**src/rtl/dff_pipe.sv**
```systemverilog
// dff_pipe: WIDTH x DEPTH register pipeline with per-stage valid, stall, flush,
// occupancy count and debug tap. Optional output bypass under DFF_PIPE_BYPASS_EN.
module dff_pipe #(
   parameter int unsigned WIDTH = 8,
   parameter int unsigned DEPTH = 4,
   parameter logic [WIDTH-1:0] RESET_VAL = '0,
   localparam int unsigned CW = $clog2(DEPTH + 1),
   localparam int unsigned TW = (DEPTH > 1) ? $clog2(DEPTH) : 1
) (
   input  logic             clock,
   input  logic             reset,
`ifdef DFF_PIPE_BYPASS_EN
   input  logic             bypass,
`endif
   input  logic             en,
   input  logic             flush,
   input  logic             din_valid,
   input  logic [WIDTH-1:0] din,
   output logic             dout_valid,
   output logic [WIDTH-1:0] dout,
   output logic [CW-1:0]    count,
   input  logic [TW-1:0]    tap_sel,
   output logic [WIDTH-1:0] tap_out,
   output logic             tap_valid
);

   logic [WIDTH-1:0] data_q [DEPTH];
   logic [WIDTH-1:0] data_d [DEPTH];
   logic [DEPTH-1:0] valid_q;
   logic [DEPTH-1:0] valid_d;
   logic [CW-1:0]    count_q;
   logic [CW-1:0]    count_d;

   // Bubbles shift like real entries; count tracks insert minus drop at the tail.
   always_comb begin
      data_d  = data_q;
      valid_d = valid_q;
      count_d = count_q;
      if (flush) begin
         for (int i = 0; i < DEPTH; i++) begin
            data_d[i] = RESET_VAL;
         end
         valid_d = '0;
         count_d = '0;
      end else if (en) begin
         data_d[0]  = din;
         valid_d[0] = din_valid;
         for (int i = 1; i < DEPTH; i++) begin
            data_d[i]  = data_q[i-1];
            valid_d[i] = valid_q[i-1];
         end
         count_d = count_q + CW'(din_valid) - CW'(valid_q[DEPTH-1]);
      end
   end

   always_ff @(posedge clock or posedge reset) begin
      if (reset) begin
         for (int i = 0; i < DEPTH; i++) begin
            data_q[i] <= RESET_VAL;
         end
         valid_q <= '0;
         count_q <= '0;
      end else begin
         data_q  <= data_d;
         valid_q <= valid_d;
         count_q <= count_d;
      end
   end

   // Out-of-range selects (non power-of-2 DEPTH) fall through to the reset value.
   always_comb begin
      tap_out   = RESET_VAL;
      tap_valid = 1'b0;
      for (int i = 0; i < DEPTH; i++) begin
         if (tap_sel == TW'(i)) begin
            tap_out   = data_q[i];
            tap_valid = valid_q[i];
         end
      end
   end

   assign count = count_q;

`ifdef DFF_PIPE_BYPASS_EN
   assign dout       = bypass ? din : data_q[DEPTH-1];
   assign dout_valid = bypass ? din_valid : valid_q[DEPTH-1];
`else
   assign dout       = data_q[DEPTH-1];
   assign dout_valid = valid_q[DEPTH-1];
`endif

endmodule

```
**config.mk**
```make
export PLATFORM = ihp-sg13g2
export DESIGN_NAME = dff_pipe
export DESIGN_NICKNAME = d
export VERILOG_FILES = /design/src/rtl/dff_pipe.sv
export SDC_FILE = /design/constraint.sdc
export NUM_CORES = 1
export LEC_CHECK = 0
export BUFFER_PORTS_ARGS = -buffer_cell sg13g2_buf_2
export CORE_MARGIN = 25
export CORE_UTILIZATION = 56
export CTS_CLUSTER_SIZE = 6
export DETAILED_ROUTE_END_ITERATION = 8
export PLACE_DENSITY = 0.85
export SYNTH_ARGS = -nofsm -noshare
export SYNTH_HDL_FRONTEND = slang
export SYNTH_SLANG_ARGS = --single-unit
export TNS_END_PERCENT = 100
```
**constraint.sdc**
```tcl
create_clock -name clock -period 1.1 [get_ports clock]
set_input_delay 0.055 -clock clock [delete_from_list [all_inputs] [get_ports clock]]
set_output_delay 0.055 -clock clock [all_outputs]
set_load 0.02 [all_outputs]
```
==> flow_metrics.env, run 1 <==
export IMPL_rows=20
export IMPL_start_util=0.595
export IMPL_rsz0062_at_grt="false"
export IMPL_final_area_mm2=0.00408
export IMPL_dieArea_mm2=0.0168
export IMPL_fin_nets=269
export IMPL_io_pins=36
export IMPL_crit_path_start_kind="flop"
export IMPL_p_leak_uw=0.139
export IMPL_synth_avg_cell_area_um2=18.1
export IMPL_syn_num_nets=211
export IMPL_drc=0
export IMPL_cp_arrival_ns=0.92
export IMPL_drive_above_1_share=0.198
export IMPL_drv_cap=0
export IMPL_synth_cell_types=20
export IMPL_routabilityCongestion=0.501
export IMPL_core_mm2=0.00595
export IMPL_wl_metal3_um=3020
export IMPL_track_usage=0.0570
export IMPL_min_path_type="in2reg"
export IMPL_synthCells=196
export IMPL_crit_required_ns=1.20
export IMPL_via_per_inst=6.18
export IMPL_areaGrowthSynthToFinish_pct=15.4
export IMPL_worstSetupEndpoint="count[2]"
export IMPL_drt_pass1_iter_count=4
export IMPL_ys_seq_area_frac=0.540
export IMPL_die_x_um=130
export IMPL_powerDensity_mw_per_mm2=690
export IMPL_maxSlewHeadroom=0.913
export IMPL_ys_warn_count=1
export IMPL_cts_sinks=39
export IMPL_synth_top_cell_by_area="dfrbpq_1"
export IMPL_r2r_start="valid_q[3]"
export IMPL_worstReg2RegEnd="count[2]"
export IMPL_wl_metal4_um=222
export IMPL_drv_fanout=0
export IMPL_max_freq_mhz=1220
export IMPL_run_status="finished, final reports clean"
export IMPL_grt_pass1_vias=1568
export IMPL_antenna_cells=0
export IMPL_cts_tree="done"
export IMPL_io_buffers=35
export IMPL_slew_violations=0
export IMPL_cts_made_buffers=9
export IMPL_fin_crit_sh=0.746
export IMPL_wl_per_cell_um=25.8
export IMPL_timing_setup_tns_ns=0
export IMPL_ys_seq_elements=39
export IMPL_tightest_slew_ns=0.218
export IMPL_wirelength_um=6520
export IMPL_final_antenna_net_count=0
export IMPL_grt_overflow_total=0
export IMPL_dp_hpwl_um=4930
export IMPL_timing_worst_setup_path_type="reg2reg"
export IMPL_drt_iter0_markers=75
export IMPL_final_util=0.686
export IMPL_synth_top_cell_area_share=0.540
export IMPL_crit_path_end_kind="flop"
export IMPL_antenna_found_initial=0
export IMPL_ir_drop_mv=4.18
export IMPL_clock_skew_ns=0.00397
export IMPL_synthTopCellsByCount="nand2_1, dfrbpq_1, a21oi_1"
export IMPL_wl_metal2_um=3280
export IMPL_netlist_area_mm2=0.00354
export IMPL_nWellTaps=0
export IMPL_grt_pass1_wl_um=10300
export IMPL_r2r_slack_ns=0.28
export IMPL_die_h_um=130
export IMPL_clk_latency_ns=0.22
export IMPL_reg2reg_depth=4
export IMPL_finalHoldViolCount=0
export IMPL_clk_path_buf_depth=2
export IMPL_grt_max_degree=9
export IMPL_yosysMostFrequentCell="nand2_1"
export IMPL_crit_path_start="valid_q[3]"
export IMPL_yosys_top_cells_area="dfrbpq_1, nand2_1, mux4_1"
export IMPL_clk_transition_reported_paths_ns=0.04
export IMPL_setup_viol=0
export IMPL_path_max_fanout=5
export IMPL_cts_root_buf="buf_4"
export IMPL_place_area_mm2=0.00382
export IMPL_min_period_ns=0.820
export IMPL_h_tree_depth=3
export IMPL_yosys_most_used_dff="dfrbpq_1"
export IMPL_vias=1564
cell usage in the layout (no fill, tap or decap):
cell type / instances
buf_2: 37
o21ai_1: 2
a21oi_1: 37
buf_4: 9
dfrbpq_1: 39
nor2_1: 3
buf_1: 23
buf_8: 1
nand2_2: 1
xor2_1: 1
and2_1: 1
nor2b_1: 1
nand2_1: 72
mux2_1: 2
dlygate4sd3_1: 8
mux4_1: 9
or3_1: 1
nor2b_2: 2
inv_1: 3
a22oi_1: 1
per-stage QoR:
| stage | power, uW | cells | setup slack (ns) | hold slack [ns] |
|---|---|---|---|---|
| 2_1_floorplan | 2140 | 196 | 0.158 | 0.158 |
| 5_1_grt | 2910 | 253 | 0.218 | 0.0323 |
| 3_5_place_dp | 2210 | 235 | 0.257 | 0.231 |
| 4_1_cts | 2830 | 252 | 0.267 | 0.00131 |
| 3_3_place_gp | 2200 | 235 | 0.300 | 0.227 |
| 6_report | 2820 | 253 | 0.280 | 0.0322 |
how the worst min path moves through the flow:
stage / to / cells after the start / slack [ns] / from
3_5_place_dp: data_q[28] / 3 / 0.23 / din[4]
3_3_place_gp: data_q[26] / 3 / 0.23 / din[2]
2_1_floorplan: data_q[24] / 2 / 0.16 / din[0]
6_report: valid_q[0] / 3 / 0.03 / din_valid
5_1_grt: valid_q[0] / 3 / 0.03 / din_valid
4_1_cts: data_q[26] / 3 / 0.001 / din[2]
power by group:
| group | internal (uW) | total, uW | switching, uW |
|---|---|---|---|
| Clock | 302 | 615 | 313 |
| Sequential | 1960 | 1980 | 20.3 |
| Combinational | 109 | 222 | 113 |
| Total | 2370 | 2820 | 446 |
sequential cells by signal, summed over array words and instances (netlist names):
| signal | count |
|---|---|
| count | 3 |
| dout | 8 |
| valid_q | 4 |
| data_q | 24 |
layout make-up:
type,instances,area [um2]
Clock inverter,1,5.44
Timing Repair Buffer,69,657
Multi-Input combinational cell,133,1370
Inverter,2,10.9
Sequential cell,39,1910
Clock buffer,9,131
Fill cell,286,1870
layer usage:
metal   up-vias  track usage  share of wire
Metal1      801            -              -
Metal2      712        0.142           0.50
Metal3       51       0.0909           0.46
Metal4        0     0.000852          0.034
Metal5        -            0              0
logic make-up (layout without fill, tap and decap cells):
family / Yosys count / count (layout) / share of synthesized area
AO/OA/AOI/OAI: 40 / 40 / 0.103
XOR/XNOR: 1 / 1 / 0.00410
buffers and inverters: 24 / 81 / 0.0733
flip-flops: 39 / 39 / 0.540
multiplexers: 11 / 11 / 0.107
AND/OR/NAND/NOR: 81 / 81 / 0.173
timing repair:
| item | 4_1_cts | 5_1_grt |
|---|---|---|
| gates resized for setup | 0 | 0 |
| setup buffers | 0 | 0 |
| hold buffers | 7 | 1 |
| hold endpoints to repair | 7 | 1 |
critical path, cell delays in order (launching register included):
cell,delay (ns)
dfrbpq_1,0.24
nor2b_2,0.16
a22oi_1,0.08
or3_1,0.15
a21oi_1,0.07
Power figures use the tool's default switching activity.
==> inputs of run 2 (changes only) <==
- clock period: 1.1 -> 0.8 ns (I/O delays scaled with it)
==> run 2 against run 1 <==
  * Sequential share of layout area is 1.7 points lower
  * Critical endpoint is now tap_valid
  * Register-to-register slack worse by 0.25 ns
  * Sequential power is 38% higher
  * Worst hold slack better by 0.034 ns
  * Largest power group unchanged
  * Wire length is 0.94% higher
  * Via count is 0.96% higher
  * Critical path depth is 2 lower
==> flow_metrics.env, run 2 (same netlist as run 1, synthesis figures left out) <==
export IMPL_dp_cells=237
export IMPL_regArea_mm2=0.00195
export IMPL_run_status="finished, final reports clean"
export IMPL_sw_frac_of_total=0.161
export IMPL_io_buffers=35
export IMPL_clk_latency_ns=0.22
export IMPL_p_sw_uw=646
export IMPL_crit_path_end_kind="output port"
export IMPL_via_per_inst=5.87
export IMPL_intPower_uw=3370
export IMPL_areaGrowthSynthToFinish_pct=22.0
export IMPL_largest_register="data_q"
export IMPL_grt_max_degree=9
export IMPL_drt_pass1_iter_count=5
export IMPL_antenna_cells=0
export IMPL_power_uw=4020
export IMPL_die_h_um=130
export IMPL_dieArea_mm2=0.0168
export IMPL_path_max_fanout=5
export IMPL_clk_transition_reported_paths_ns=0.05
export IMPL_wirelength_um=6580
export IMPL_drive_above_1_share=0.271
export IMPL_r2r_start="valid_q[3]"
export IMPL_crit_required_ns=0.76
export IMPL_pwr_share_seq=0.679
export IMPL_path_delay_family="multiplexers"
export IMPL_stdcell_count=269
export IMPL_busiest_layer="Metal2"
export IMPL_h_tree_depth=3
export IMPL_min_period_ns=0.771
export IMPL_grtUsagemetal3=0.0913
export IMPL_pre_cts_ws_ns=0.0473
export IMPL_largest_register_ffs=24
export IMPL_track_usage=0.0564
export IMPL_finalHoldViolCount=0
export IMPL_r2r_slack_ns=0.03
export IMPL_mostFrequentLayoutCells="nand2_1, a21oi_1, buf_2"
export IMPL_crit_path_start_kind="flop"
export IMPL_grt_pass1_vias=1652
export IMPL_powerDensity_mw_per_mm2=930
export IMPL_use_metal2=0.140
export IMPL_drt_iter0_markers=98
export IMPL_nFillCells=274
export IMPL_routabilityCongestion=0.494
export IMPL_cts_root_buf="buf_4"
export IMPL_cpMaxStageDelayCell="mux4_1"
export IMPL_cts_made_buffers=9
export IMPL_wl_per_cell_um=24.5
export IMPL_reg2reg_depth=4
export IMPL_cp_arrival_ns=0.73
export IMPL_dp_hpwl_um=4800
export IMPL_multi_input_area_mm2=0.00137
export IMPL_slowest_delay_ns=0.22
export IMPL_antenna_found_initial=0
export IMPL_worst_slack_ns=0.0288
export IMPL_grt_pass1_wl_um=10200
export IMPL_nWellTaps=0
export IMPL_clock_skew_ns=0.00483
export IMPL_p_leak_uw=0.129
export IMPL_drv_cap=0
export IMPL_cts_sinks=39
export IMPL_fin_crit_sh=0.964
export IMPL_rsz0062_at_grt="true"
export IMPL_comb_power_share=0.082
export IMPL_maxSlewHeadroom=0.921
export IMPL_rows=20
export IMPL_drv_fanout=0
export IMPL_grt_overflow_total=0
export IMPL_drc=0
export IMPL_slew_violations=0
export IMPL_timing_worst_setup_path_type="reg2out"
export IMPL_tightest_slew_ns=0.197
export IMPL_clk_path_buf_depth=2
export IMPL_cts_tree="done"
export IMPL_vias=1579
export IMPL_min_path_type="in2async"
export IMPL_die_x_um=130
export IMPL_fin_nets=279
export IMPL_timing_setup_tns_ns=0
export IMPL_max_freq_mhz=1300
export IMPL_setup_viol=0
export IMPL_start_util=0.595
export IMPL_crit_chain="mux4_1 > buf_8"
export IMPL_grt_use_metal4=0
export IMPL_final_common_cell="nand2_1"
export IMPL_core_mm2=0.00595
export IMPL_clkPwrFrac=0.239
export IMPL_final_util=0.726
export IMPL_io_pins=36
export IMPL_final_antenna_net_count=0
export IMPL_worstReg2RegEnd="count[1]"
export IMPL_ir_drop_mv=5.55
export IMPL_crit_buf_inv=1
[run 2: cell types whose count changed in the layout (fill, tap and decap cells not counted)]
cell           before  now
buf_1              23   34
buf_2              37   36
buf_8               1    5
dfrbpq_1           39   20
dfrbpq_2            0   19
dlygate4sd3_1       8   10
inv_1               3    2
inv_2               0    1
[run 2: worst register-to-register path: stages, from the launching register on]
cell	delay, ns
dfrbpq_2	0.21
nor2b_2	0.14
mux2_1	0.12
nand2_2	0.05
mux2_1	0.13
[run 2: how the worst max path moves through the flow]
stage,endpoint,startpoint,depth (start not counted)
5_1_grt,tap_out[5],data_q[21],2
4_1_cts,tap_out[7],data_q[15],2
3_5_place_dp,count[1],valid_q[3],4
6_report,tap_valid,valid_q[3],2
2_1_floorplan,count[2],count[0],4
3_3_place_gp,count[1],valid_q[3],4
[run 2: routing by layer]
| layer | part of all wire | wire length, um |
|---|---|---|
| Metal4 | 0.021 | 141 |
| Metal2 | 0.53 | 3500 |
| Metal5 | 0 | 0 |
| Metal3 | 0.45 | 2940 |
[run 2: area by class of cell]
| type | instances | share of cell area |
|---|---|---|
| clock inverters | 1 | 0.00126 |
| flip-flops and latches | 39 | 0.450 |
| multi-input cells | 133 | 0.317 |
| inverters | 2 | 0.00294 |
| clock buffers | 15 | 0.0403 |
| repair buffers | 79 | 0.188 |
[run 2: through the flow]
stage	hold slack, ns	instance area, um2
after global placement	0.210	3830
after detailed placement	0.218	3830
after global routing	0.0587	4320
after floorplan	0.143	3540
final	0.0658	4320
after CTS	0.0653	4170
[run 2: what timing repair did]
item | in CTS | in global routing
hold buffers | 10 | 0
gates resized for setup | 0 | 23
endpoints found under the setup margin | 0 | 11
endpoints found under the hold margin | 10 | 0
setup buffers | 0 | 6
[run 2: power groups by stage]
stage                     registers (uW)  logic, uW  clock network, uW
after floorplan                     2750        200                  0
after global placement              2750        278                  0
after detailed placement            2750        282                  0
after CTS                           2720        313                981
after global routing                2730        356               1070
final                               2730        328                960
==> inputs of run 3 (changes only) <==
- MAX_ROUTING_LAYER: default -> Metal4
- SLEW_MARGIN: default -> 20
==> run 3 against run 2 <==
  * Critical path depth unchanged
  * Clock skew up 0.00056 ns
  * Clock power about the same
  * Non-clock buffer count up 1
  * Setup slack better by 0.0028 ns
==> flow_metrics.env, run 3 (same netlist as run 1, synthesis figures left out) <==
export IMPL_via_per_inst=5.82
export IMPL_r2r_slack_ns=0.03
export IMPL_p_sw_uw=645
export IMPL_grt_max_degree=9
export IMPL_regArea_mm2=0.00195
export IMPL_path_delay_family="multiplexers"
export IMPL_dp_hpwl_um=4800
export IMPL_drv_cap=0
export IMPL_cts_tree="done"
export IMPL_rsz0062_at_grt="true"
export IMPL_fin_nets=280
export IMPL_crit_path_start="valid_q[3]"
export IMPL_setup_viol=0
export IMPL_finalHoldViolCount=0
export IMPL_power_uw=4020
export IMPL_io_buffers=35
export IMPL_die_h_um=130
export IMPL_slew_violations=0
export IMPL_min_path_type="in2async"
export IMPL_drv_fanout=0
export IMPL_clkPwrFrac=0.239
export IMPL_p_leak_uw=0.129
export IMPL_slowest_delay_ns=0.22
export IMPL_clock_skew_ns=0.00539
export IMPL_dieArea_mm2=0.0168
export IMPL_use_metal2=0.142
export IMPL_rows=20
export IMPL_sw_frac_of_total=0.161
export IMPL_core_mm2=0.00595
export IMPL_crit_chain="mux4_1 > buf_8"
export IMPL_clk_transition_reported_paths_ns=0.05
export IMPL_drt_pass1_iter_count=4
export IMPL_areaGrowthSynthToFinish_pct=22.3
export IMPL_clk_latency_ns=0.22
export IMPL_cts_root_buf="buf_4"
export IMPL_grtUsagemetal3=0.0903
export IMPL_run_status="finished, final reports clean"
export IMPL_fin_crit_sh=0.960
export IMPL_min_period_ns=0.768
export IMPL_cts_sinks=39
export IMPL_cts_made_buffers=9
export IMPL_final_common_cell="nand2_1"
export IMPL_maxSlewHeadroom=0.919
export IMPL_tightest_slew_ns=0.204
export IMPL_cp_arrival_ns=0.73
export IMPL_routabilityCongestion=0.612
export IMPL_final_antenna_net_count=0
export IMPL_vias=1572
export IMPL_antenna_found_initial=0
export IMPL_mostFrequentLayoutCells="nand2_1, a21oi_1, buf_2"
export IMPL_wirelength_um=6640
export IMPL_whs_ns=0.0754
export IMPL_largest_register="data_q"
export IMPL_grt_pass1_vias=1646
export IMPL_path_depth=2
export IMPL_grt_pass1_wl_um=10300
export IMPL_nWellTaps=0
export IMPL_grt_overflow_total=0
export IMPL_drive_above_1_share=0.281
export IMPL_drt_iter0_markers=69
export IMPL_ir_drop_mv=5.58
export IMPL_crit_path_start_kind="flop"
export IMPL_max_freq_mhz=1300
export IMPL_cpMaxStageDelayCell="mux4_1"
export IMPL_largest_register_ffs=24
export IMPL_crit_required_ns=0.76
export IMPL_multi_input_area_mm2=0.00137
export IMPL_crit_path_end_kind="output port"
export IMPL_start_util=0.595
export IMPL_reg2reg_depth=4
export IMPL_comb_power_share=0.082
export IMPL_timing_worst_setup_path_type="reg2out"
export IMPL_pwr_share_seq=0.679
export IMPL_nFillCells=272
export IMPL_io_pins=36
export IMPL_worstReg2RegEnd="count[1]"
export IMPL_crit_buf_inv=1
export IMPL_h_tree_depth=3
export IMPL_r2r_start="valid_q[3]"
export IMPL_busiest_layer="Metal2"
export IMPL_drc=0
export IMPL_worstSetupEndpoint="tap_valid"
export IMPL_intPower_uw=3370
export IMPL_powerDensity_mw_per_mm2=927
export IMPL_wl_per_cell_um=24.6
export IMPL_die_x_um=130
export IMPL_track_usage=0.0786
export IMPL_antenna_cells=0
export IMPL_grt_use_metal4=0
export IMPL_clk_path_buf_depth=2
export IMPL_path_max_fanout=5
## run 3: through the flow
step / setup WS, ns / utilization / instances / TNS, ns / cell area, um2
3_3_place_gp: 0.0788 / 0.643 / 237 / 0 / 3830
3_5_place_dp: 0.0473 / 0.643 / 237 / 0 / 3830
6_report: 0.0316 / 0.728 / 270 / 0 / 4330
2_1_floorplan: 0.0341 / - / 196 / 0 / 3540
5_1_grt: -0.0157 / 0.728 / 270 / -0.0702 / 4330
4_1_cts: 0.0205 / 0.701 / 263 / 0 / 4170
## run 3: worst min path at each step
stage	start	to	slack (ns)	cells past startpoint
after global placement	din[4]	data_q[28]	0.21	3
after floorplan	din[0]	data_q[24]	0.14	2
after CTS	reset	dout[6]	0.07	2
after detailed placement	din[1]	data_q[25]	0.22	3
after global routing	reset	dout[6]	0.06	2
final	reset	dout[6]	0.08	2
## run 3: final cells by class
| class | count | share of cell area |
|---|---|---|
| Clock buffer | 15 | 0.0402 |
| Clock inverter | 1 | 0.00126 |
| Inverter | 2 | 0.00293 |
| Multi-Input combinational cell | 133 | 0.316 |
| Sequential cell | 39 | 0.450 |
| Timing Repair Buffer | 80 | 0.189 |
## run 3: power groups by stage
stage                     Combinational [uW]  Clock [uW]  Sequential [uW]
after floorplan                          200           0             2750
after global placement                   278           0             2750
after detailed placement                 282           0             2750
after CTS                                313         981             2720
after global routing                     357        1070             2730
final                                    329         959             2730
## run 3: routing by layer
metal	up-vias	wire [um]
Metal1	829	-
Metal2	720	3610
Metal3	23	2890
Metal4	0	132
Metal5	-	0
## run 3: what timing repair did
item,in CTS,in global routing
hold buffers,10,0
setup endpoints to repair,0,11
hold endpoints to repair,10,0
setup buffers,0,7
gates resized for setup,0,26
